The PDK used here is IHP SG13G2 with a modified .lib file: the timing, capacitance and power values were changed, while the .lef, .gds and wire RC files are unchanged. All results below are for the modified .lib, and differ from what the original PDK gives.

File: config.mk
export PLATFORM = ihp-sg13g2
export DESIGN_NAME = bnn_seq_ctrl_flat
export DESIGN_NICKNAME = d
export VERILOG_FILES = /design/src/rtl/bnn_seq_ctrl_if.sv /design/src/rtl/bnn_seq_ctrl.sv /design/src/flat_wrapper.sv
export SDC_FILE = /design/constraint.sdc
export NUM_CORES = 1
export LEC_CHECK = 0
export BUFFER_PORTS_ARGS = -buffer_cell sg13g2_buf_2
export CELL_PAD_IN_SITES_DETAIL_PLACEMENT = 1
export CELL_PAD_IN_SITES_GLOBAL_PLACEMENT = 1
export CORE_MARGIN = 20
export CORE_UTILIZATION = 25
export CTS_BUF_LIST = sg13g2_buf_16
export DETAILED_ROUTE_END_ITERATION = 10
export LIB_FILES = /design/modified/sg13g2_stdcell_typ_1p20V_25C.lib
export PLACE_DENSITY = 0.47
export SLEW_MARGIN = 5
export SYNTH_ARGS = -nofsm -noshare
export SYNTH_HDL_FRONTEND = slang
export SYNTH_SLANG_ARGS = --single-unit
File: constraint.sdc
create_clock -name clk -period 1.8 [get_ports clk]
set_clock_uncertainty 0.15 [all_clocks]
set_input_delay 0.18 -clock clk [delete_from_list [all_inputs] [get_ports clk]]
set_output_delay 0.18 -clock clk [all_outputs]
set_load 0.01 [all_outputs]
File: src/rtl/bnn_seq_ctrl_if.sv
// bnn_seq_ctrl_if: stream, buffer-write and control bundle between the BNN sequencer and its datapath
interface bnn_seq_ctrl_if #(
    parameter int IMG_PIXELS = 784,
    parameter int NUM_KERNEL = 6,
    parameter int KW_BITS    = 25,
    parameter int FC_W_BITS  = 8640
);
    localparam int IMG_AW = IMG_PIXELS > 1 ? $clog2(IMG_PIXELS) : 1;
    localparam int W_AW   = NUM_KERNEL * KW_BITS > 1 ? $clog2(NUM_KERNEL * KW_BITS) : 1;
    localparam int FC_AW  = FC_W_BITS > 1 ? $clog2(FC_W_BITS) : 1;
    logic              start_cnn;
    logic              image_tvalid;
    logic [7:0]        image_tdata;
    logic              image_tready;
    logic              weight_tvalid;
    logic              weight_tdata;
    logic              weight_tready;
    logic              weightfc_tvalid;
    logic              weightfc_tdata;
    logic              weightfc_tready;
    logic              img_we;
    logic [IMG_AW-1:0] img_addr;
    logic [7:0]        img_wdata;
    logic              w_we;
    logic [W_AW-1:0]   w_addr;
    logic              w_wdata;
    logic              wfc_we;
    logic [FC_AW-1:0]  wfc_addr;
    logic              wfc_wdata;
    logic              start_window;
    logic              start_conv;
    logic              conv_done;
    logic              fc_start;
    logic              fc_done;
    logic [3:0]        conv_cnt;
    logic              busy;
    logic              cnn_done;
    modport master (
        input  start_cnn, image_tvalid, image_tdata, weight_tvalid, weight_tdata,
               weightfc_tvalid, weightfc_tdata, conv_done, fc_done,
        output image_tready, weight_tready, weightfc_tready, img_we, img_addr, img_wdata,
               w_we, w_addr, w_wdata, wfc_we, wfc_addr, wfc_wdata,
               start_window, start_conv, fc_start, conv_cnt, busy, cnn_done
    );
    modport slave (
        output start_cnn, image_tvalid, image_tdata, weight_tvalid, weight_tdata,
               weightfc_tvalid, weightfc_tdata, conv_done, fc_done,
        input  image_tready, weight_tready, weightfc_tready, img_we, img_addr, img_wdata,
               w_we, w_addr, w_wdata, wfc_we, wfc_addr, wfc_wdata,
               start_window, start_conv, fc_start, conv_cnt, busy, cnn_done
    );
endinterface

File: src/rtl/bnn_seq_ctrl.sv
// bnn_seq_ctrl: loads image/conv/FC buffers, runs each conv kernel, then FC, then signals completion
module bnn_seq_ctrl #(
    parameter int IMG_PIXELS = 784,
    parameter int NUM_KERNEL = 6,
    parameter int KW_BITS    = 25,
    parameter int FC_W_BITS  = 8640
) (
    input logic             clk,
    input logic             rstn,
    bnn_seq_ctrl_if.master  bus
);
    localparam int W_N    = NUM_KERNEL * KW_BITS;
    localparam int IMG_AW = IMG_PIXELS > 1 ? $clog2(IMG_PIXELS) : 1;
    localparam int W_AW   = W_N > 1 ? $clog2(W_N) : 1;
    localparam int FC_AW  = FC_W_BITS > 1 ? $clog2(FC_W_BITS) : 1;
    localparam int CW     = IMG_AW > W_AW ? (IMG_AW > FC_AW ? IMG_AW : FC_AW)
                                          : (W_AW > FC_AW ? W_AW : FC_AW);

    typedef enum logic [3:0] {
        IDLE, LOAD_IMG, LOAD_W, CONV_START, CONV_WAIT, LOAD_FC, FC_START, FC_WAIT, DONE
    } state_t;

    state_t            state, state_nx;
    logic [CW-1:0]     cnt;
    logic [3:0]        conv_cnt;
    logic              img_we, w_we, wfc_we;
    logic [IMG_AW-1:0] img_addr;
    logic [W_AW-1:0]   w_addr;
    logic [FC_AW-1:0]  wfc_addr;
    logic [7:0]        img_wdata;
    logic              w_wdata, wfc_wdata;

    wire acc_img  = bus.image_tvalid & (state == LOAD_IMG);
    wire acc_w    = bus.weight_tvalid & (state == LOAD_W);
    wire acc_fc   = bus.weightfc_tvalid & (state == LOAD_FC);
    wire last_img = acc_img && cnt == CW'(IMG_PIXELS - 1);
    wire last_w   = acc_w && cnt == CW'(W_N - 1);
    wire last_fc  = acc_fc && cnt == CW'(FC_W_BITS - 1);
    wire start_ok = state == IDLE && bus.start_cnn;

    // state register
    always_ff @(posedge clk or negedge rstn) begin
        if (!rstn) state <= IDLE;
        else       state <= state_nx;
    end

    // next-state decode
    always_comb begin
        state_nx = state;
        case (state)
            IDLE:       state_nx = bus.start_cnn ? LOAD_IMG : IDLE;
            LOAD_IMG:   state_nx = last_img ? LOAD_W : LOAD_IMG;
            LOAD_W:     state_nx = last_w ? CONV_START : LOAD_W;
            CONV_START: state_nx = CONV_WAIT;
            CONV_WAIT:  state_nx = !bus.conv_done ? CONV_WAIT
                                 : conv_cnt == 4'(NUM_KERNEL - 1) ? LOAD_FC : CONV_START;
            LOAD_FC:    state_nx = last_fc ? FC_START : LOAD_FC;
            FC_START:   state_nx = FC_WAIT;
            FC_WAIT:    state_nx = bus.fc_done ? DONE : FC_WAIT;
            DONE:       state_nx = IDLE;
            default:    state_nx = IDLE;
        endcase
    end

    // beat counter and kernel index; the last beat of each load clears the beat counter
    always_ff @(posedge clk or negedge rstn) begin
        if (!rstn) begin
            cnt      <= '0;
            conv_cnt <= '0;
        end else begin
            cnt      <= (start_ok || last_img || last_w || last_fc) ? '0
                      : (acc_img || acc_w || acc_fc) ? cnt + 1'b1 : cnt;
            conv_cnt <= start_ok ? 4'd0
                      : (state == CONV_WAIT && bus.conv_done) ? conv_cnt + 4'd1 : conv_cnt;
        end
    end

    // buffer writes land one cycle after the accepted beat, addressed by its beat index
    always_ff @(posedge clk or negedge rstn) begin
        if (!rstn) begin
            img_we    <= 1'b0;
            w_we      <= 1'b0;
            wfc_we    <= 1'b0;
            img_addr  <= '0;
            w_addr    <= '0;
            wfc_addr  <= '0;
            img_wdata <= '0;
            w_wdata   <= 1'b0;
            wfc_wdata <= 1'b0;
        end else begin
            img_we    <= acc_img;
            w_we      <= acc_w;
            wfc_we    <= acc_fc;
            img_addr  <= acc_img ? cnt[IMG_AW-1:0] : img_addr;
            w_addr    <= acc_w ? cnt[W_AW-1:0] : w_addr;
            wfc_addr  <= acc_fc ? cnt[FC_AW-1:0] : wfc_addr;
            img_wdata <= acc_img ? bus.image_tdata : img_wdata;
            w_wdata   <= acc_w ? bus.weight_tdata : w_wdata;
            wfc_wdata <= acc_fc ? bus.weightfc_tdata : wfc_wdata;
        end
    end

    assign bus.image_tready    = state == LOAD_IMG;
    assign bus.weight_tready   = state == LOAD_W;
    assign bus.weightfc_tready = state == LOAD_FC;
    assign bus.start_window    = state == CONV_START;
    assign bus.start_conv      = state == CONV_START;
    assign bus.fc_start        = state == FC_START;
    assign bus.cnn_done        = state == DONE;
    assign bus.busy            = state != IDLE;
    assign bus.conv_cnt        = conv_cnt;
    assign bus.img_we          = img_we;
    assign bus.img_addr        = img_addr;
    assign bus.img_wdata       = img_wdata;
    assign bus.w_we            = w_we;
    assign bus.w_addr          = w_addr;
    assign bus.w_wdata         = w_wdata;
    assign bus.wfc_we          = wfc_we;
    assign bus.wfc_addr        = wfc_addr;
    assign bus.wfc_wdata       = wfc_wdata;
endmodule

File: src/flat_wrapper.sv
// flat-port wrapper written by rule: the top's interface ports become plain ports
module bnn_seq_ctrl_flat 
#(
    parameter int IMG_PIXELS = 784,
    parameter int NUM_KERNEL = 6,
    parameter int KW_BITS    = 25,
    parameter int FC_W_BITS  = 8640
)
  (clk, rstn, bus_start_cnn, bus_image_tvalid, bus_image_tdata, bus_weight_tvalid, bus_weight_tdata, bus_weightfc_tvalid, bus_weightfc_tdata, bus_conv_done, bus_fc_done, bus_image_tready, bus_weight_tready, bus_weightfc_tready, bus_img_we, bus_img_addr, bus_img_wdata, bus_w_we, bus_w_addr, bus_w_wdata, bus_wfc_we, bus_wfc_addr, bus_wfc_wdata, bus_start_window, bus_start_conv, bus_fc_start, bus_conv_cnt, bus_busy, bus_cnn_done);
  bnn_seq_ctrl_if #(.IMG_PIXELS(IMG_PIXELS), .NUM_KERNEL(NUM_KERNEL), .KW_BITS(KW_BITS), .FC_W_BITS(FC_W_BITS)) bus_i ();
  input logic clk;
  input logic rstn;
  input wire logic [$bits(bus_i.start_cnn)-1:0] bus_start_cnn;
  input wire logic [$bits(bus_i.image_tvalid)-1:0] bus_image_tvalid;
  input wire logic [$bits(bus_i.image_tdata)-1:0] bus_image_tdata;
  input wire logic [$bits(bus_i.weight_tvalid)-1:0] bus_weight_tvalid;
  input wire logic [$bits(bus_i.weight_tdata)-1:0] bus_weight_tdata;
  input wire logic [$bits(bus_i.weightfc_tvalid)-1:0] bus_weightfc_tvalid;
  input wire logic [$bits(bus_i.weightfc_tdata)-1:0] bus_weightfc_tdata;
  input wire logic [$bits(bus_i.conv_done)-1:0] bus_conv_done;
  input wire logic [$bits(bus_i.fc_done)-1:0] bus_fc_done;
  output wire logic [$bits(bus_i.image_tready)-1:0] bus_image_tready;
  output wire logic [$bits(bus_i.weight_tready)-1:0] bus_weight_tready;
  output wire logic [$bits(bus_i.weightfc_tready)-1:0] bus_weightfc_tready;
  output wire logic [$bits(bus_i.img_we)-1:0] bus_img_we;
  output wire logic [$bits(bus_i.img_addr)-1:0] bus_img_addr;
  output wire logic [$bits(bus_i.img_wdata)-1:0] bus_img_wdata;
  output wire logic [$bits(bus_i.w_we)-1:0] bus_w_we;
  output wire logic [$bits(bus_i.w_addr)-1:0] bus_w_addr;
  output wire logic [$bits(bus_i.w_wdata)-1:0] bus_w_wdata;
  output wire logic [$bits(bus_i.wfc_we)-1:0] bus_wfc_we;
  output wire logic [$bits(bus_i.wfc_addr)-1:0] bus_wfc_addr;
  output wire logic [$bits(bus_i.wfc_wdata)-1:0] bus_wfc_wdata;
  output wire logic [$bits(bus_i.start_window)-1:0] bus_start_window;
  output wire logic [$bits(bus_i.start_conv)-1:0] bus_start_conv;
  output wire logic [$bits(bus_i.fc_start)-1:0] bus_fc_start;
  output wire logic [$bits(bus_i.conv_cnt)-1:0] bus_conv_cnt;
  output wire logic [$bits(bus_i.busy)-1:0] bus_busy;
  output wire logic [$bits(bus_i.cnn_done)-1:0] bus_cnn_done;
  assign bus_i.start_cnn = bus_start_cnn;
  assign bus_i.image_tvalid = bus_image_tvalid;
  assign bus_i.image_tdata = bus_image_tdata;
  assign bus_i.weight_tvalid = bus_weight_tvalid;
  assign bus_i.weight_tdata = bus_weight_tdata;
  assign bus_i.weightfc_tvalid = bus_weightfc_tvalid;
  assign bus_i.weightfc_tdata = bus_weightfc_tdata;
  assign bus_i.conv_done = bus_conv_done;
  assign bus_i.fc_done = bus_fc_done;
  assign bus_image_tready = bus_i.image_tready;
  assign bus_weight_tready = bus_i.weight_tready;
  assign bus_weightfc_tready = bus_i.weightfc_tready;
  assign bus_img_we = bus_i.img_we;
  assign bus_img_addr = bus_i.img_addr;
  assign bus_img_wdata = bus_i.img_wdata;
  assign bus_w_we = bus_i.w_we;
  assign bus_w_addr = bus_i.w_addr;
  assign bus_w_wdata = bus_i.w_wdata;
  assign bus_wfc_we = bus_i.wfc_we;
  assign bus_wfc_addr = bus_i.wfc_addr;
  assign bus_wfc_wdata = bus_i.wfc_wdata;
  assign bus_start_window = bus_i.start_window;
  assign bus_start_conv = bus_i.start_conv;
  assign bus_fc_start = bus_i.fc_start;
  assign bus_conv_cnt = bus_i.conv_cnt;
  assign bus_busy = bus_i.busy;
  assign bus_cnn_done = bus_i.cnn_done;
  bnn_seq_ctrl #(.IMG_PIXELS(IMG_PIXELS), .NUM_KERNEL(NUM_KERNEL), .KW_BITS(KW_BITS), .FC_W_BITS(FC_W_BITS)) u_core (.clk(clk), .rstn(rstn), .bus(bus_i));
endmodule
File: ihp-sg13g2_excerpts/config.mk
# Some lines of ihp-sg13g2/config.mk
# The design's config.mk overrides what is set with ?=.
export DONT_USE_CELLS += \
sg13g2_lgcp_1 \
sg13g2_sighold \
sg13g2_slgcp_1 \
sg13g2_dfrbp_2
export IO_PLACER_V ?= Metal2
export IO_PLACER_H ?= Metal3
export CORE_MARGIN ?= 17.5
export PLACE_DENSITY ?= 0.65
export MIN_ROUTING_LAYER    ?= Metal2
export MAX_ROUTING_LAYER    ?= Metal5
File: ihp-sg13g2_excerpts/tech.lef
# Some lines of ihp-sg13g2/lef/sg13g2_tech.lef
LAYER Metal1
  TYPE ROUTING ;
  DIRECTION HORIZONTAL ;
  PITCH 0.42 ;
  WIDTH 0.16 ;
END Metal1
LAYER Metal2
  TYPE ROUTING ;
  DIRECTION VERTICAL ;
  PITCH 0.48 ;
  WIDTH 0.20 ;
END Metal2
LAYER Metal3
  TYPE ROUTING ;
  DIRECTION HORIZONTAL ;
  PITCH 0.42 ;
  WIDTH 0.20 ;
END Metal3
LAYER Metal4
  TYPE ROUTING ;
  DIRECTION VERTICAL ;
  PITCH 0.48 ;
  WIDTH 0.20 ;
END Metal4
LAYER Metal5
  TYPE ROUTING ;
  DIRECTION HORIZONTAL ;
  PITCH 0.42 ;
  WIDTH 0.20 ;
END Metal5
# Some lines of ihp-sg13g2/lef/sg13g2_stdcell.lef
SITE CoreSite
  CLASS CORE ;
  SIZE 0.48 BY 3.78 ;
END CoreSite
File: ihp-sg13g2_excerpts/setRC.tcl
# Some lines of ihp-sg13g2/setRC.tcl
# kohm/um and pF/um, for estimates until the routed wires are extracted.
set_layer_rc -layer Metal2 -resistance 2.53519E-03 -capacitance 1.69121E-04
set_layer_rc -layer Metal3 -resistance 1.54329E-03 -capacitance 1.82832E-04
set_layer_rc -layer Metal4 -resistance 6.31424E-04 -capacitance 1.66454E-04
set_layer_rc -layer Metal5 -resistance 6.84051E-04 -capacitance 8.57431E-05
set_wire_rc -signal -resistance 2.07259E-03 -capacitance 1.73072E-04
set_wire_rc -clock -resistance 2.48603E-03 -capacitance 1.44812E-04
File: ihp-sg13g2_excerpts/modified/cells.lib
/* modified .lib: these are not the original PDK's values */
/* Excerpt of the modified library that the flow read. It holds, for a selection of cell families,
   the type with the most instances after synthesis of the first run. Some cells of the worst setup
   path after synthesis of the first run are included. Some of that path's arcs have their delay
   table, with only the index points near the path's slews and loads. Further tables are examples,
   with their first few index points only. Everything else is left out. */
/* /design/modified/sg13g2_stdcell_typ_1p20V_25C.lib (modified) */
library (sg13g2_stdcell_typ_1p20V_25C) {
  delay_model : table_lookup;
  capacitive_load_unit (1,pf);
  leakage_power_unit : "1pW";
  time_unit : "1ns";
  voltage_unit : "1V";
  nom_voltage : 1.2;
  power_lut_template (POWER_7x7ds1) {
    variable_1 : input_transition_time;
    variable_2 : total_output_net_capacitance;
  }
  lu_table_template (TIMING_DELAY_7x7ds1) {
    variable_1 : input_net_transition;
    variable_2 : total_output_net_capacitance;
  }
  power_lut_template (passive_POWER_7x1ds1) {
    variable_1 : input_transition_time;
  }
  cell (sg13g2_a21oi_1) {
    area : 9.072;
    cell_leakage_power : 65.2519;
    pin (Y) {
      direction : "output";
      function : "!((A1*A2)+B1)";
      timing () {
        related_pin : "A1";
        timing_sense : negative_unate;
        timing_type : combinational;
        cell_rise (TIMING_DELAY_7x7ds1) {
          index_1 ("0.0186, 0.0966, 0.174");
          index_2 ("0.001, 0.0234, 0.039");
          values ( \
            "0.0684889, 0.260906, 0.392355", \
            "0.106066, 0.308297, 0.440364", \
            "0.126635, 0.34814, 0.481888" \
          );
        }
      }
    }
    pin (A1) {
      direction : "input";
      capacitance : 0.00274267;
    }
    pin (A2) {
      direction : "input";
      capacitance : 0.00277504;
    }
    pin (B1) {
      direction : "input";
      capacitance : 0.00261924;
    }
  }
  cell (sg13g2_and2_2) {
    area : 10.8864;
    pin (X) {
      direction : "output";
      function : "(A*B)";
      timing () {
        related_pin : "B";
        timing_sense : positive_unate;
        timing_type : combinational;
        cell_rise (TIMING_DELAY_7x7ds1) {
          index_1 ("0.0186, 0.0966, 0.174");
          index_2 ("0.001, 0.0468");
          values ( \
            "0.0647863, 0.123164", \
            "0.0899895, 0.148896", \
            "0.108456, 0.168679" \
          );
        }
      }
    }
    pin (A) {
      direction : "input";
      capacitance : 0.00246248;
    }
    pin (B) {
      direction : "input";
      capacitance : 0.00247662;
    }
  }
  cell (sg13g2_and3_1) {
    area : 12.7008;
    cell_leakage_power : 77.7309;
    pin (X) {
      direction : "output";
      function : "(A*B*C)";
    }
    pin (A) {
      direction : "input";
      capacitance : 0.00245965;
    }
    pin (B) {
      direction : "input";
      capacitance : 0.00243898;
    }
    pin (C) {
      direction : "input";
      capacitance : 0.00244681;
    }
  }
  cell (sg13g2_buf_1) {
    area : 7.2576;
    cell_leakage_power : 91.5631;
    pin (X) {
      direction : "output";
      function : "A";
    }
    pin (A) {
      direction : "input";
      capacitance : 0.0026029;
    }
  }
  cell (sg13g2_buf_2) {
    area : 9.072;
    pin (X) {
      direction : "output";
      function : "A";
      timing () {
        related_pin : "A";
        timing_sense : positive_unate;
        timing_type : combinational;
        cell_rise (TIMING_DELAY_7x7ds1) {
          index_1 ("0.0186, 0.0966, 0.174, 0.3294");
          index_2 ("0.001, 0.0468");
          values ( \
            "0.068964, 0.155228", \
            "0.115015, 0.202609", \
            "0.144812, 0.234228", \
            "0.187934, 0.282552" \
          );
        }
      }
    }
    pin (A) {
      direction : "input";
      capacitance : 0.00301215;
    }
  }
  cell (sg13g2_dfrbpq_1) {
    area : 48.9888;
    cell_leakage_power : 239.943;
    pin (Q) {
      direction : "output";
      function : "IQ";
      timing () {
        related_pin : "CLK";
        timing_sense : non_unate;
        timing_type : rising_edge;
        cell_rise (TIMING_DELAY_7x7ds1) {
          index_1 ("0.0186, 0.0966");
          index_2 ("0.0234, 0.039");
          values ( \
            "0.265867, 0.317846", \
            "0.311642, 0.363761" \
          );
        }
      }
    }
    pin (CLK) {
      direction : "input";
      capacitance : 0.00218805;
      internal_power () {
        rise_power (passive_POWER_7x1ds1) {
          index_1 ("0.0186, 0.0966, 0.174");
          values ( \
            "0.0209889, 0.0202549, 0.0203051" \
          );
        }
      }
    }
    pin (D) {
      direction : "input";
      capacitance : 0.0011215;
    }
    pin (RESET_B) {
      direction : "input";
      capacitance : 0.00401846;
    }
    ff (IQ,IQN) {
      clear : "RESET_B'";
      clocked_on : "CLK";
      next_state : "D";
    }
  }
  cell (sg13g2_inv_1) {
    area : 5.4432;
    cell_leakage_power : 61.7431;
    pin (Y) {
      direction : "output";
      function : "!(A)";
    }
    pin (A) {
      direction : "input";
      capacitance : 0.00249468;
    }
  }
  cell (sg13g2_inv_4) {
    area : 10.8864;
    pin (Y) {
      direction : "output";
      function : "!(A)";
      timing () {
        related_pin : "A";
        timing_sense : negative_unate;
        timing_type : combinational;
        cell_rise (TIMING_DELAY_7x7ds1) {
          index_1 ("0.0186, 0.0966");
          index_2 ("0.001, 0.0936");
          values ( \
            "0.0142035, 0.0717482", \
            "0.0264061, 0.1078" \
          );
        }
      }
    }
    pin (A) {
      direction : "input";
      capacitance : 0.00976236;
    }
  }
  cell (sg13g2_mux2_1) {
    area : 18.144;
    cell_leakage_power : 201.998;
    pin (X) {
      direction : "output";
      function : "(!S*A0)+(S*A1)";
      timing () {
        related_pin : "A0";
        timing_sense : positive_unate;
        timing_type : combinational;
        cell_rise (TIMING_DELAY_7x7ds1) {
          index_1 ("0.0186, 0.0966, 0.174");
          index_2 ("0.001, 0.0234");
          values ( \
            "0.0878716, 0.166418", \
            "0.127371, 0.206288", \
            "0.154251, 0.234161" \
          );
        }
      }
      internal_power () {
        related_pin : "S";
        rise_power (POWER_7x7ds1) {
          index_1 ("0.0186, 0.0966, 0.174");
          index_2 ("0.001, 0.0234");
          values ( \
            "0.0107106, 0.0111597", \
            "0.0106028, 0.0110291", \
            "0.010566, 0.0109088" \
          );
        }
      }
    }
    pin (A0) {
      direction : "input";
      capacitance : 0.0025303;
    }
    pin (A1) {
      direction : "input";
      capacitance : 0.002625;
    }
    pin (S) {
      direction : "input";
      capacitance : 0.00459578;
    }
  }
  cell (sg13g2_nand2_1) {
    area : 7.2576;
    cell_leakage_power : 76.3709;
    pin (Y) {
      direction : "output";
      function : "!(A*B)";
    }
    pin (A) {
      direction : "input";
      capacitance : 0.00320338;
    }
    pin (B) {
      direction : "input";
      capacitance : 0.00330571;
    }
  }
  cell (sg13g2_nand4_1) {
    area : 10.8864;
    pin (Y) {
      direction : "output";
      function : "!(A*B*C*D)";
      timing () {
        related_pin : "A";
        timing_sense : negative_unate;
        timing_type : combinational;
        cell_fall (TIMING_DELAY_7x7ds1) {
          index_1 ("0.0186, 0.0966");
          index_2 ("0.001, 0.0234");
          values ( \
            "0.0714277, 0.295262", \
            "0.104105, 0.336876" \
          );
        }
      }
    }
    pin (A) {
      direction : "input";
      capacitance : 0.00318684;
    }
    pin (B) {
      direction : "input";
      capacitance : 0.00334148;
    }
    pin (C) {
      direction : "input";
      capacitance : 0.00336227;
    }
    pin (D) {
      direction : "input";
      capacitance : 0.00332927;
    }
  }
  cell (sg13g2_nor2_1) {
    area : 7.2576;
    cell_leakage_power : 74.6312;
    pin (Y) {
      direction : "output";
      function : "!(A+B)";
      timing () {
        related_pin : "A";
        timing_sense : negative_unate;
        timing_type : combinational;
        cell_fall (TIMING_DELAY_7x7ds1) {
          index_1 ("0.0186, 0.0966");
          index_2 ("0.001, 0.0234");
          values ( \
            "0.021375, 0.0651606", \
            "0.0437212, 0.10476" \
          );
        }
      }
    }
    pin (A) {
      direction : "input";
      capacitance : 0.00258458;
    }
    pin (B) {
      direction : "input";
      capacitance : 0.0024812;
    }
  }
  cell (sg13g2_o21ai_1) {
    area : 9.072;
    cell_leakage_power : 86.1152;
    pin (Y) {
      direction : "output";
      function : "!((A1+A2)*B1)";
      timing () {
        related_pin : "A1";
        timing_sense : negative_unate;
        timing_type : combinational;
        cell_rise (TIMING_DELAY_7x7ds1) {
          index_1 ("0.0186, 0.0966");
          index_2 ("0.001, 0.0234, 0.039");
          values ( \
            "0.0768677, 0.257171, 0.380632", \
            "0.109651, 0.294437, 0.418223" \
          );
        }
      }
    }
    pin (A1) {
      direction : "input";
      capacitance : 0.00273096;
    }
    pin (A2) {
      direction : "input";
      capacitance : 0.00270589;
    }
    pin (B1) {
      direction : "input";
      capacitance : 0.0025998;
    }
  }
  cell (sg13g2_or3_1) {
    area : 12.7008;
    cell_leakage_power : 64.6192;
    pin (X) {
      direction : "output";
      function : "(A+B+C)";
      timing () {
        related_pin : "A";
        timing_sense : positive_unate;
        timing_type : combinational;
        cell_rise (TIMING_DELAY_7x7ds1) {
          index_1 ("0.0186, 0.0966");
          index_2 ("0.001, 0.0234, 0.039");
          values ( \
            "0.0600375, 0.122943, 0.163594", \
            "0.0980611, 0.161334, 0.201947" \
          );
        }
      }
    }
    pin (A) {
      direction : "input";
      capacitance : 0.00225698;
    }
    pin (B) {
      direction : "input";
      capacitance : 0.00219904;
    }
    pin (C) {
      direction : "input";
      capacitance : 0.00209068;
    }
  }
  cell (sg13g2_xnor2_1) {
    area : 14.5152;
    cell_leakage_power : 138.285;
    pin (Y) {
      direction : "output";
      function : "!(A^B)";
      timing () {
        related_pin : "A";
        timing_sense : non_unate;
        timing_type : combinational;
        cell_rise (TIMING_DELAY_7x7ds1) {
          index_1 ("0.0186, 0.0966, 0.174");
          index_2 ("0.001, 0.0234");
          values ( \
            "0.0456927, 0.156589", \
            "0.0688278, 0.18361", \
            "0.0831996, 0.206948" \
          );
        }
      }
      internal_power () {
        related_pin : "B";
        rise_power (POWER_7x7ds1) {
          index_1 ("0.0186, 0.0966");
          index_2 ("0.001, 0.0234, 0.039");
          values ( \
            "0.0113752, 0.0113279, 0.0110698", \
            "0.010893, 0.0111184, 0.0110636" \
          );
        }
      }
    }
    pin (A) {
      direction : "input";
      capacitance : 0.00455365;
    }
    pin (B) {
      direction : "input";
      capacitance : 0.00412153;
    }
  }
}
# results with the modified .lib
* Yosys cells after proc, flatten, opt, wreduce, memory -nomap -nowiden
Cells that the tools add are included.
** Word-level totals
- Register bits after elaboration :: 67
- Input bits :: 18
- Output and inout bits :: 57
** Operators by class
- Add/subtract/negate cells :: 2
- Equality and inequality tests :: 12
- Mux-type cells :: 12
- Bitwise operators :: 3
- Reduce and logical (&&, ||, !) cells :: 14
** Operator list (count)
- one-hot mux 4 bit (8 select lines) :: 1
- two-way mux 14 bit :: 2
- equality test 4 x 3 -> 1 bit, second input constant :: 5
- two-way mux 4 bit :: 4
- adder 14 x 1 -> 14 bit, second input constant :: 1
- equality test 14 x 10 -> 1 bit, second input constant :: 1
- equality test 14 bit, second input constant :: 1
- equality test 14 x 8 -> 1 bit, second input constant :: 1
- equality test 4 x 2 -> 1 bit, second input constant :: 2
- logical AND 1 bit :: 5
- logical OR 1 bit :: 5
- adder 4 x 1 -> 4 bit, second input constant :: 1
- equality test 4 x 1 -> 1 bit, second input constant :: 1
- equality test 4 bit, second input constant :: 1
- zero test 4 bit :: 1
- two-way mux 2 bit :: 2
- nonzero test 2 bit :: 2
- nonzero test 4 bit :: 1
- bitwise AND 1 bit :: 3
- two-way mux 3 bit :: 1
- two-way mux 1 bit :: 2

* Logic depth before layout (Yosys ltp)
Gate-level depths: netlist of the first run.
- Depth in word-level cells :: 7
- Gate-level depth with buffers :: 8
- Depth with buffers taken out :: 7

* Worst setup path before layout of the first run
OpenSTA, ideal clock, no wires.
- Path type :: flip-flop to flip-flop
- Start :: register u_core.state[0]
- End :: register u_core.cnt[10]
- Setup time :: 0.143 ns
- Arrival :: 1.200 ns
- Data required time :: 1.507 ns
- Slack :: 0.307 ns
- Stages on the path, launching flop included :: 9
- Path through :: dfrbpq_1 > nor2b_2 > and2_2 > nand2_2 > inv_4 > nand4_1 > nand4_1 > buf_2 > nor2_1
** On the way
- Longest elaborated chain between the ends :: 7
- Elaborated cells on any way between the ends :: 18
- Classes of those cells :: eq/ne (3); mux (1); bitwise (3); reduce/logical (11)
** Ends and longest elaborated chain
- start, declared :: line bnn_seq_ctrl.sv:23 : state_t state, state_nx;
- start signal, assigned :: line bnn_seq_ctrl.sv:44 : else state <= state_nx;
- equality test 4 x 1 -> 1 bit (*)
- net bus_image_tready :: line flat_wrapper.sv:22 : output wire logic [$bits(bus_i.image_tready)-1:0] bus_image_tready;
- bitwise AND 1 bit (*) :: line bnn_seq_ctrl.sv:33 : wire acc_img = bus.image_tvalid & (state == LOAD_IMG);
- logical AND 1 bit :: line bnn_seq_ctrl.sv:36 : wire last_img = acc_img && cnt == CW'(IMG_PIXELS - 1);
- logical OR 1 bit (3 in series) :: line bnn_seq_ctrl.sv:71 : cnt <= (start_ok || last_img || last_w || last_fc) ? '0
- two-way mux 14 bit / nonzero test 2 bit (equally long branches)
- end signal, assigned :: line bnn_seq_ctrl.sv:71
- end, declared :: line bnn_seq_ctrl.sv:24 : logic [CW-1:0] cnt;
The timed path passes the listed nets; every way through them passes the cells marked *.
A chain may end at the register's enable or synchronous reset.

* Worst setup path in the final report of the first run
- Start :: register u_core.state[2]
- End :: register u_core.cnt[10]
** On the way
- Elaborated cells on any way between the ends :: 18
- Classes of those cells :: eq/ne (3); mux (1); bitwise (3); reduce/logical (11)
** RTL lines
- equality test 4 x 2 -> 1 bit (*) :: line bnn_seq_ctrl.sv:34 : wire acc_w = bus.weight_tvalid & (state == LOAD_W);
- bitwise AND 1 bit (*) :: line bnn_seq_ctrl.sv:34
- net u_core.acc_w :: line bnn_seq_ctrl.sv:34
- logical AND 1 bit :: line bnn_seq_ctrl.sv:37 : wire last_w = acc_w && cnt == CW'(W_N - 1);
- logical OR 1 bit (2 in series) :: line bnn_seq_ctrl.sv:71
- two-way mux 14 bit / nonzero test 2 bit (equally long branches)
Marked as above.

* Cells and area after synthesis of the first run, for the excerpt's cell types
** Instances and area
- dfrbpq_1 :: count 67, area of all instances 3282.2 sq um
- mux2_1 :: count 37, area of all instances 671.3 sq um
- nor2_1 :: count 20, area of all instances 145.2 sq um
- nand2_1 :: count 16, area of all instances 116.1 sq um
- a21oi_1 :: count 15, area of all instances 136.1 sq um
- xnor2_1 :: count 14, area of all instances 203.2 sq um
- nand4_1 :: count 12, area of all instances 130.6 sq um
- buf_1 :: count 9, area of all instances 65.3 sq um
- inv_1 :: count 9, area of all instances 49.0 sq um
- o21ai_1 :: count 8, area of all instances 72.6 sq um
- and3_1 :: count 7, area of all instances 88.9 sq um
- buf_2 :: count 3, area of all instances 27.2 sq um
- or3_1 :: count 1, area of all instances 12.7 sq um
- and2_2 :: count 1, area of all instances 10.9 sq um
- inv_4 :: count 1, area of all instances 10.9 sq um
- other types (15) :: count 42, area of all instances 444.5 sq um
- all cells :: count 262, area of all instances 5466.7 sq um

* Worst setup path after synthesis of the first run, arc by arc
OpenSTA, ideal clock, no wires.
** Launch
- Path type :: flip-flop to flip-flop
- Clock arrival at the launching flip-flop :: 0.0000 ns
** Arcs
- dfrbpq_1 :: pins CLK -> Q, edges rise -> rise, input slew 0.0000 ns, fanout 9, load 0.0236 pF, arc delay 0.2558 ns, arrival at the output 0.2558 ns
- nor2b_2 :: pins B_N -> Y, edges rise -> rise, input slew 0.1249 ns, fanout 4, load 0.0119 pF, arc delay 0.1345 ns, arrival at the output 0.3903 ns
- and2_2 :: pins B -> X, edges rise -> rise, input slew 0.0610 ns, fanout 3, load 0.0194 pF, arc delay 0.1021 ns, arrival at the output 0.4924 ns
- nand2_2 :: pins B -> Y, edges rise -> fall, input slew 0.0436 ns, fanout 5, load 0.0210 pF, arc delay 0.1083 ns, arrival at the output 0.6007 ns
- inv_4 :: pins A -> Y, edges fall -> rise, input slew 0.0933 ns, fanout 9, load 0.0383 pF, arc delay 0.0583 ns, arrival at the output 0.6590 ns
- nand4_1 :: pins A -> Y, edges rise -> fall, input slew 0.0490 ns, fanout 3, load 0.0092 pF, arc delay 0.1672 ns, arrival at the output 0.8261 ns
- nand4_1 :: pins B -> Y, edges fall -> rise, input slew 0.1737 ns, fanout 5, load 0.0133 pF, arc delay 0.1615 ns, arrival at the output 0.9876 ns
- buf_2 :: pins A -> X, edges rise -> rise, input slew 0.1247 ns, fanout 10, load 0.0256 pF, arc delay 0.1732 ns, arrival at the output 1.1608 ns
- nor2_1 :: pins A -> Y, edges rise -> fall, input slew 0.0807 ns, fanout 1, load 0.0011 pF, arc delay 0.0395 ns, arrival at the output 1.2004 ns
** At the end point
- Arrival :: 1.2004 ns
- Data required time :: 1.5074 ns
- Slack :: 0.3070 ns

# results with the modified .lib
==> metrics.cfg, run 1 <==
[cts]
clockRootBuffer=buf_16
cts_buffers=17
htreeDepth=4
clock_sinks=67
clkTransAtPathRegs_ps=30
cts_tree=built
cts_buffer_depth=2
clock_latency_ps=280

[cells_and_area]
nNetsFinal=410
regArea_sq_um=3280
fin_area_sq_um=7360
syn_to_final_growth_pct=34.7
antenna_cells=0
fillCellCount=1454
multi_input_area_sq_um=2010
drive_gt1_share_pct=25.6

[placement]
place_ws_ps=118
hpwl_microns=9570
dpl_cell_area_sq_um=6300
gp_congestion=0.501
port_buffers=74

[floorplan]
die-height_microns=188
design.core.area_sq_um=21200
ios=75
row_count=38
taps=0
die_x_microns=188
initial_core_util_pct=25.8
dieArea_sq_um=35300

[yosys]
synth_comb_area_leader=simple AND/OR/NAND/NOR gates
ys_types=30
synth-compound-area-share_pct=4.25
ys_seq_area_share_pct=60.0
yosysWarningCount=1
synth_area_per_cell_sq_um=20.9
synth-seq-cells=67
synthCells=262
yosys.area_share.simple_pct=15.7
synth_area_sq_um=5470
synth_nets=280
synth-xor-area-share_pct=4.51
muxShareOfSynthArea_pct=12.3

[timing]
drv_fanout=1
min_period_over_period_pct=90.5
setup_ws_ps=171
setup_viol=0
tightestPinTransition_ps=243
period_minus_slack_ps=1630
finalSetupTns_ps=0
hold_viol=0
max_freq_mhz=614
hold_slack_ps=12.6
drv_slew=0
slew-limit-headroom_pct=90.3

[drt]
wl_per_cell_microns=30.8
drcViolationCount=0
vias=2300
viasPerCell=5.71
first_iter_violations=60
dr.pass1.iters=4
ant_nets=0
finalWirelength_microns=12400

[worst_setup_path]
cp_data_arrival_time_ps=1620
critPathLaunchType=flop
cpMostUsedCell=nand4_1
endpoint_kind=flop
slowest_stage=dfrbpq_1
cp_top_family=simple AND/OR/NAND/NOR gates
r2r-start=u_core.state[2]
cp_num_cells=7
crit_chain=nor2_2, nand4_1, inv_2, nand4_1, nand4_1, buf_1, nor2_1
required_ps=1790
worstReg2RegEnd=u_core.cnt[10]
reg2reg_depth=7
path_max_fanout=8
critPathMaxStageDelay_ps=290
crit_type=reg2reg
crit_buf_inv=2
rrSetupSlack_ps=170

[run]
drv_cap=0

[global_routing]
grt_pass1_wl_microns=19100
grt_overflow=0
antenna_found_initial=0
grt_pass1_vias=2593
grt_use_total_pct=4.91
grt_max_degree=17

[min_path]
hp-class=in2reg
hold-path-endpoint=u_core.bus.conv_cnt[1]
min_from=bus_start_cnn
whs_path_depth=3

[pwr]
p_total_mw=8.17
leakagePower_nw=737
p_per_area_nw_per_um2=1110
ir_drop_mv=11.2

[status]
status=complete, but fails checks
violations=fanout limit

[per-stage QoR]
stage / std cells / util, %
CTS: 402 / 34.7
floorplan: 262 / -
finish: 403 / 34.8
detailed placement: 359 / 29.8
global placement: 359 / 29.8
global route: 403 / 34.8
[synth_stat cells]
library cell,number,area [sq um]
and4_1,4,58.1
and2_1,5,45.4
xor2_1,3,43.5
nor2b_1,2,18.1
buf_4,1,14.5
and3_1,7,88.9
a21o_1,1,12.7
inv_1,9,49.0
a21oi_1,15,136
nor3_1,5,45.4
dfrbpq_1,67,3280
buf_2,3,27.2
or3_1,1,12.7
nand2_1,16,116
xnor2_1,14,203
nand3_1,10,90.7
and2_2,1,10.9
nor2_1,20,145
buf_1,9,65.3
nor2b_2,2,25.4
nor4_1,3,32.7
inv_2,1,7.26
nand2b_1,2,18.1
nor2_2,1,10.9
o21ai_1,8,72.6
nand2_2,1,10.9
a22oi_1,1,10.8
inv_4,1,10.9
nand4_1,12,131
mux2_1,37,671
[state kept, by name, indices dropped and copies added (netlist names)]
name                  flops
u_core.bus.wfc_addr      14
u_core.cnt               14
u_core.bus.img_addr      10
u_core.bus.img_wdata      8
u_core.bus.w_addr         8
u_core.bus.conv_cnt       4
u_core.state              4
u_core.bus.img_we         1
u_core.bus.w_wdata        1
u_core.bus.w_we           1
u_core.bus.wfc_wdata      1
u_core.bus.wfc_we         1
[cell usage in the layout, fill, tap and decap left out, types with 4 or more instances in the layout]
cell and count:
buf_2 79, dfrbpq_1 67, mux2_1 37, buf_1 32, inv_1 22, nor2_1 20
buf_16 17, nand2_1 16, a21oi_1 15, xnor2_1 14, dlygate4sd3_1 13, nand4_1 12
nand3_1 10, o21ai_1 8, and3_1 7, and2_1 5, nor3_1 5, and4_1 4
[power by group]
| part | total, mW | switching, mW | internal, mW |
|---|---|---|---|
| Sequential | 4.70 | 0.120 | 4.58 |
| Clock | 2.48 | 0.560 | 1.92 |
| Combinational | 0.990 | 0.418 | 0.572 |
[tightest hold or removal path, stage by stage]
cell and delay, ps:
buf_2 70, and3_1 120, nor2_1 40
[layer usage]
metal	vias to the layer above	global-route usage, %	wire length (microns)
Metal1	1233	-	-
Metal2	1058	12.2	6890
Metal3	9	7.88	5480
Metal4	0	0	38
Metal5	-	0	0
[repair_timing]
action | 4_1_cts | 5_1_grt
hold buffers | 13 | 0
endpoints found under the hold margin | 14 | 0
setup buffers | 0 | 1
gates resized for setup | 0 | 1
setup endpoints to repair | 0 | 5
[logic make-up after synthesis]
family / count (synthesis)
mux: 37
xor+xnor: 17
flops: 67
compound gates: 25
buf+inv: 24
simple gates: 92
[layout make-up]
class / instances / share of cell area, %
multi-input combinational: 171 / 27.3
clock buffer: 17 / 10.5
inverter: 11 / 0.912
sequential: 67 / 44.6
clock inverter: 13 / 0.961
timing repair buffer: 124 / 15.8
[how the worst max path moves through the flow]
stage	end	slack, ps	from
2_1_floorplan	u_core.cnt[10]	310	u_core.state[0]
3_3_place_gp	u_core.cnt[11]	120	u_core.state[2]
3_5_place_dp	u_core.cnt[11]	120	u_core.state[2]
4_1_cts	u_core.cnt[11]	120	u_core.state[2]
5_1_grt	u_core.state[0]	-0.2	u_core.state[2]
6_report	u_core.cnt[10]	170	u_core.state[2]
No activity file was read; power rests on OpenSTA's default activity.
==> run 2, diff against run 1 <==
--- a/config.mk
+++ b/config.mk
@@ -14,6 +14,7 @@
 export DETAILED_ROUTE_END_ITERATION = 10
 export LIB_FILES = /design/modified/sg13g2_stdcell_typ_1p20V_25C.lib
 export PLACE_DENSITY = 0.47
+export REMOVE_ABC_BUFFERS = 1
 export SLEW_MARGIN = 5
 export SYNTH_ARGS = -nofsm -noshare
 export SYNTH_HDL_FRONTEND = slang
# results with the modified .lib
==> metrics.cfg, run 2 (synthesis results as in run 1) <==
[status]
status=complete, but fails checks  ; unchanged
violations=fanout limit  ; unchanged

[placement]
hpwl_microns=9310  ; was 9570 microns
place_ws_ps=94.6  ; was 118 ps
dpl_cell_area_sq_um=6340  ; was 6300 sq um
gp_congestion=0.510  ; was 0.501
port_buffers=74  ; unchanged

[cells_and_area]
final_util_pct=35.0  ; was 34.8%
reg_top3=u_core.bus.wfc_addr: 14 flops, u_core.cnt: 14 flops, u_core.bus.img_addr: 10 flops  ; unchanged
fin_area_sq_um=7410  ; was 7360 sq um
syn_to_final_growth_pct=35.5  ; was 34.7%
mostFrequentLayoutCells=buf_2 (84), dfrbpq_1 (67), mux2_1 (37)  ; was buf_2 (79), dfrbpq_1 (67), mux2_1 (37)
drive_gt1_share_pct=27.1  ; was 25.6%
layout_commonest_cell=buf_2  ; unchanged
antenna_cells=0  ; unchanged
nNetsFinal=413  ; was 410

[global_routing]
antenna_found_initial=0  ; unchanged
grt_use_total_pct=4.75  ; was 4.91%
grt_pass1_vias=2672  ; was 2,593
grt_pass1_wl_microns=18800  ; was 19,100 microns
grt_max_degree=17  ; unchanged
grt_overflow=0  ; unchanged

[timing]
slew-limit-headroom_pct=86.6  ; was 90.3%
max_freq_mhz=610  ; was 614 MHz
hold_slack_ps=28.1  ; was 12.6 ps
min_period_over_period_pct=91.1  ; was 90.5%
tightestPinTransition_ps=336  ; was 243 ps
setup_ws_ps=160  ; was 171 ps
hold_viol=0  ; unchanged
setup_viol=0  ; unchanged
drv_slew=0  ; unchanged
period_minus_slack_ps=1640  ; was 1630 ps
rsz0062_at_grt=false
drv_fanout=1  ; unchanged

[floorplan]
design.core.area_sq_um=21200  ; unchanged
dieArea_sq_um=35300  ; unchanged
ios=75  ; unchanged
initial_core_util_pct=25.8  ; unchanged
taps=0  ; unchanged
row_count=38  ; unchanged
die_x_microns=188  ; unchanged
die-height_microns=188  ; unchanged

[worst_setup_path]
critPathLaunchType=flop  ; unchanged
path_max_fanout=8  ; unchanged
endpoint_kind=flop  ; unchanged
cp_data_arrival_time_ps=1610  ; was 1620 ps
slowest_stage=dfrbpq_1  ; unchanged
crit_chain=nor2_2, and2_2, nand2_2, inv_4, nand4_1, buf_1, a22oi_1, nand4_1  ; was nor2_2, nand4_1, inv_2, nand4_1, nand4_1, buf_1, nor2_1
crit_type=reg2reg  ; unchanged
critPathMaxStageDelay_ps=290  ; about the same
required_ps=1770  ; was 1790 ps
cpMostUsedCell=nand4_1  ; unchanged

[cts]
cts_buffers=17  ; unchanged
clock_sinks=67  ; unchanged
cts_tree=built  ; unchanged
clockRootBuffer=buf_16  ; unchanged
htreeDepth=4  ; unchanged
cts_buffer_depth=2  ; unchanged
clock_latency_ps=280  ; about the same
clkTransAtPathRegs_ps=30  ; about the same

[min_path]
hp-class=in2reg  ; unchanged

[drt]
finalWirelength_microns=12200  ; was 12,400 microns
dr.pass1.iters=4  ; unchanged
drcViolationCount=0  ; unchanged
vias=2334  ; was 2,300
first_iter_violations=66  ; was 60
wl_per_cell_microns=29.9  ; was 30.8 microns
viasPerCell=5.75  ; was 5.71
ant_nets=0  ; unchanged

[run]
drv_cap=0  ; unchanged

[pwr]
ir_drop_mv=50.4  ; was 11.2 mV
leakagePower_nw=734  ; was 737 nW
p_per_area_nw_per_um2=1100  ; was 1110 nW/um^2

==> run 2: cell types whose count changed in the layout (fill, tap and decap cells not counted), sizes merged <==
cell         before  now
buf             128  132
dlygate4sd3      13   12
==> run 2: per-layer routing <==
metal | part of all wire [%] | GRT usage (%) | up-vias | wire, microns
Metal5 | 0 | 0 | - | 0
Metal4 | 0.36 | 0 | 0 | 44
Metal1 | - | - | 1250 | -
Metal3 | 44 | 7.66 | 11 | 5400
Metal2 | 55 | 11.8 | 1073 | 6710
==> run 2: final cells by class <==
class | instances | area (sq um)
clock buffer | 17 | 771
clock inverter | 13 | 70.8
inverter | 11 | 67.1
multi-input combinational | 171 | 2010
sequential | 67 | 3280
timing repair buffer | 127 | 1210
fill | 1458 | 13800
==> run 2: power breakdown <==
part           internal [mW]  switching (mW)  total [mW]
Sequential              4.58           0.106        4.68
Clock                   1.92           0.548        2.47
Combinational          0.601           0.430        1.03
==> run 2: per-stage QoR <==
stage / TNS (ps) / instances / total power, mW
after floorplan: -6180 / 249 / 5.23
after global placement: 0 / 361 / 5.75
after detailed placement: 0 / 361 / 5.75
after CTS: 0 / 403 / 8.26
after global routing: 0 / 406 / 8.42
final: 0 / 406 / 8.18
==> run 2: repair_timing <==
action | in CTS | in global routing
hold buffers | 12 | 0
gates resized for setup | 0 | 6
setup buffers | 0 | 3
endpoints found under the hold margin | 12 | 0
endpoints found under the setup margin | 0 | 20
==> run 2: worst max-delay path, delay by kind of cell (launching register included) <==
family          cells  cell delay (ps)
compound gates      1              140
flops               1              290
buf+inv             2              190
simple gates        5              700
==> run 2: worst paths after layout <==
path,depth (start not counted),start,slack [ps],end
worst min-delay path,3,bus_image_tvalid,30,u_core.bus.img_addr[0]
worst max register to register,8,u_core.state[2],160,u_core.state[0]
worst max-delay path,8,u_core.state[2],160,u_core.state[0]
worst min register to register,2,u_core.bus.img_addr[4],190,u_core.bus.img_addr[4]
min in group asynchronous,1,rstn,70,u_core.bus.wfc_addr[3]
max in group asynchronous,3,rstn,890,u_core.bus.img_addr[7]
==> run 3, diff against run 2 <==
==> constraint.sdc (replaced) <==
create_clock -name clk -period 1.6 [get_ports clk]
set_clock_uncertainty 0.15 [all_clocks]
set_input_delay 0.16 -clock clk [delete_from_list [all_inputs] [get_ports clk]]
set_output_delay 0.16 -clock clk [all_outputs]
set_load 0.01 [all_outputs]
# results with the modified .lib
==> metrics.cfg, run 3 (synthesis results as in run 1) <==
[worst_setup_path]
crit_buf_inv=1  ; was 2
slowest_stage=nand4_1  ; was dfrbpq_1
endpoint_kind=flop  ; unchanged
critPathLaunchType=flop  ; unchanged
critPathMaxStageDelay_ps=240  ; was 290 ps
cp_top_family=simple AND/OR/NAND/NOR gates  ; unchanged
cp_data_arrival_time_ps=1500  ; was 1610 ps
required_ps=1560  ; was 1770 ps
cpMostUsedCell=nand4_1  ; unchanged
crit_type=reg2reg  ; unchanged
rrSetupSlack_ps=70  ; was 160 ps
crit_chain=nor2b_2, and2_2, nand2_2, inv_4, nand4_1, a22oi_1, nand4_1  ; was nor2_2, and2_2, nand2_2, inv_4, nand4_1, buf_1, a22oi_1, nand4_1
path_max_fanout=7  ; was 8

[timing]
setup_viol=0  ; unchanged
slew-limit-headroom_pct=89.6  ; was 86.6%
period_minus_slack_ps=1530  ; was 1640 ps
drv_fanout=1  ; unchanged
drv_slew=0  ; unchanged
hold_viol=0  ; unchanged
finalSetupTns_ps=0  ; unchanged
max_freq_mhz=652  ; was 610 MHz
min_period_over_period_pct=95.8  ; was 91.1%
tightestPinTransition_ps=261  ; was 336 ps

[global_routing]
grt_max_degree=17  ; unchanged
grt_overflow=0  ; unchanged
grt_pass1_wl_microns=19000  ; was 18,800 microns
grt_pass1_vias=2669  ; was 2,672
grt_use_total_pct=4.87  ; was 4.75%
antenna_found_initial=0  ; unchanged

[cts]
clock_latency_ps=290  ; was 280 ps
clkTransAtPathRegs_ps=30  ; about the same
cts_tree=built  ; unchanged
clockRootBuffer=buf_16  ; unchanged
htreeDepth=4  ; unchanged
cts_buffers=17  ; unchanged
clock_sinks=67  ; unchanged
cts_buffer_depth=2  ; unchanged

[cells_and_area]
nNetsFinal=425  ; was 413
drive_gt1_share_pct=27.3  ; was 27.1%
layout_commonest_cell=buf_2  ; unchanged
antenna_cells=0  ; unchanged
mostFrequentLayoutCells=buf_2 (88), dfrbpq_1 (67), mux2_1 (37)  ; was buf_2 (84), dfrbpq_1 (67), mux2_1 (37)
fin_area_sq_um=7510  ; was 7410 sq um
syn_to_final_growth_pct=37.4  ; was 35.5%
reg_top3=u_core.bus.wfc_addr: 14 flops, u_core.cnt: 14 flops, u_core.bus.img_addr: 10 flops  ; unchanged

[floorplan]
die-height_microns=188  ; unchanged
design.core.area_sq_um=21200  ; unchanged
ios=75  ; unchanged
die_x_microns=188  ; unchanged
initial_core_util_pct=25.8  ; unchanged
row_count=38  ; unchanged
dieArea_sq_um=35300  ; unchanged
taps=0  ; unchanged

[drt]
dr.pass1.iters=4  ; unchanged
finalWirelength_microns=12600  ; was 12,200 microns
viasPerCell=5.61  ; was 5.75
drcViolationCount=0  ; unchanged
wl_per_cell_microns=30.1  ; was 29.9 microns
ant_nets=0  ; unchanged
first_iter_violations=87  ; was 66
vias=2347  ; was 2,334

[pwr]
ir_drop_mv=6.92  ; was 50.4 mV
p_per_area_nw_per_um2=1230  ; was 1100 nW/um^2
leakagePower_nw=729  ; was 734 nW

[placement]
gp_congestion=0.508  ; was 0.510
hpwl_microns=9420  ; was 9310 microns
port_buffers=74  ; unchanged
dpl_cell_area_sq_um=6430  ; was 6340 sq um

[min_path]
hp-class=in2reg  ; unchanged

[run]
drv_cap=0  ; unchanged

[status]
status=complete, but fails checks  ; unchanged
violations=fanout limit  ; unchanged

==> run 3: final cells by class <==
class                           instances  area [sq um]
Clock buffer                           17           771
Clock inverter                         13          70.8
Fill cell                            1457         13700
Inverter                               11          67.1
Multi-Input combinational cell        171          2010
Sequential cell                        67          3280
Timing Repair Buffer                  139          1310
==> run 3: metal layers <==
metal	global-route usage (%)	wire length [microns]	vias to the layer above
Metal1	-	-	1262
Metal2	12.4	7130	1073
Metal5	0	5	-
Metal4	0	28	2
Metal3	7.65	5410	10
==> run 3: what timing repair did <==
action / 4_1_cts / 5_1_grt
setup buffers: 0 / 2
hold endpoints to repair: 14 / 0
resized for setup: 0 / 5
hold buffers: 13 / 0
endpoints found under the setup margin: 0 / 16
==> run 3: power by group <==
| part | total, mW | internal (mW) | switching (mW) |
|---|---|---|---|
| clock | 2.78 | 2.16 | 0.621 |
| sequential | 5.25 | 5.15 | 0.106 |
| combinational | 1.23 | 0.718 | 0.515 |
| total | 9.27 | 8.03 | 1.24 |
==> run 3: path summary, 6_finish.rpt <==
kind                       cells past startpoint                endpoint                    from
max                                            7         u_core.state[0]         u_core.state[0]
min                                            4  u_core.bus.conv_cnt[0]           bus_conv_done
max reg2reg                                    7         u_core.state[0]         u_core.state[0]
min reg2reg                                    2  u_core.bus.img_addr[0]  u_core.bus.img_addr[0]
max in group asynchronous                      3         u_core.bus.w_we                    rstn
min in group asynchronous                      2  u_core.bus.wfc_addr[3]                    rstn
==> run 3: worst reg2reg max path, delay by kind of cell (launching register included) <==
kind,cells,stage delay (ps)
buffers and inverters,1,60
DFF,1,230
and+or+nand+nor,5,720
AOI/OAI and AO/OA,1,220
==> run 3: stage by stage <==
| stage | hold WS, ps | instances | total power, mW | util [%] | setup WS [ps] |
|---|---|---|---|---|---|
| 6_report | 22.7 | 418 | 9.27 | 35.5 | 66.7 |
| 2_1_floorplan | 102 | 249 | 5.88 | - | -586 |
| 3_5_place_dp | 187 | 373 | 6.52 | 30.4 | 69.3 |
| 4_1_cts | 17.3 | 416 | 9.34 | 35.4 | 35.9 |
| 5_1_grt | 19.7 | 418 | 9.54 | 35.5 | -15.3 |
| 3_3_place_gp | 182 | 372 | 6.51 | 30.4 | 81.0 |
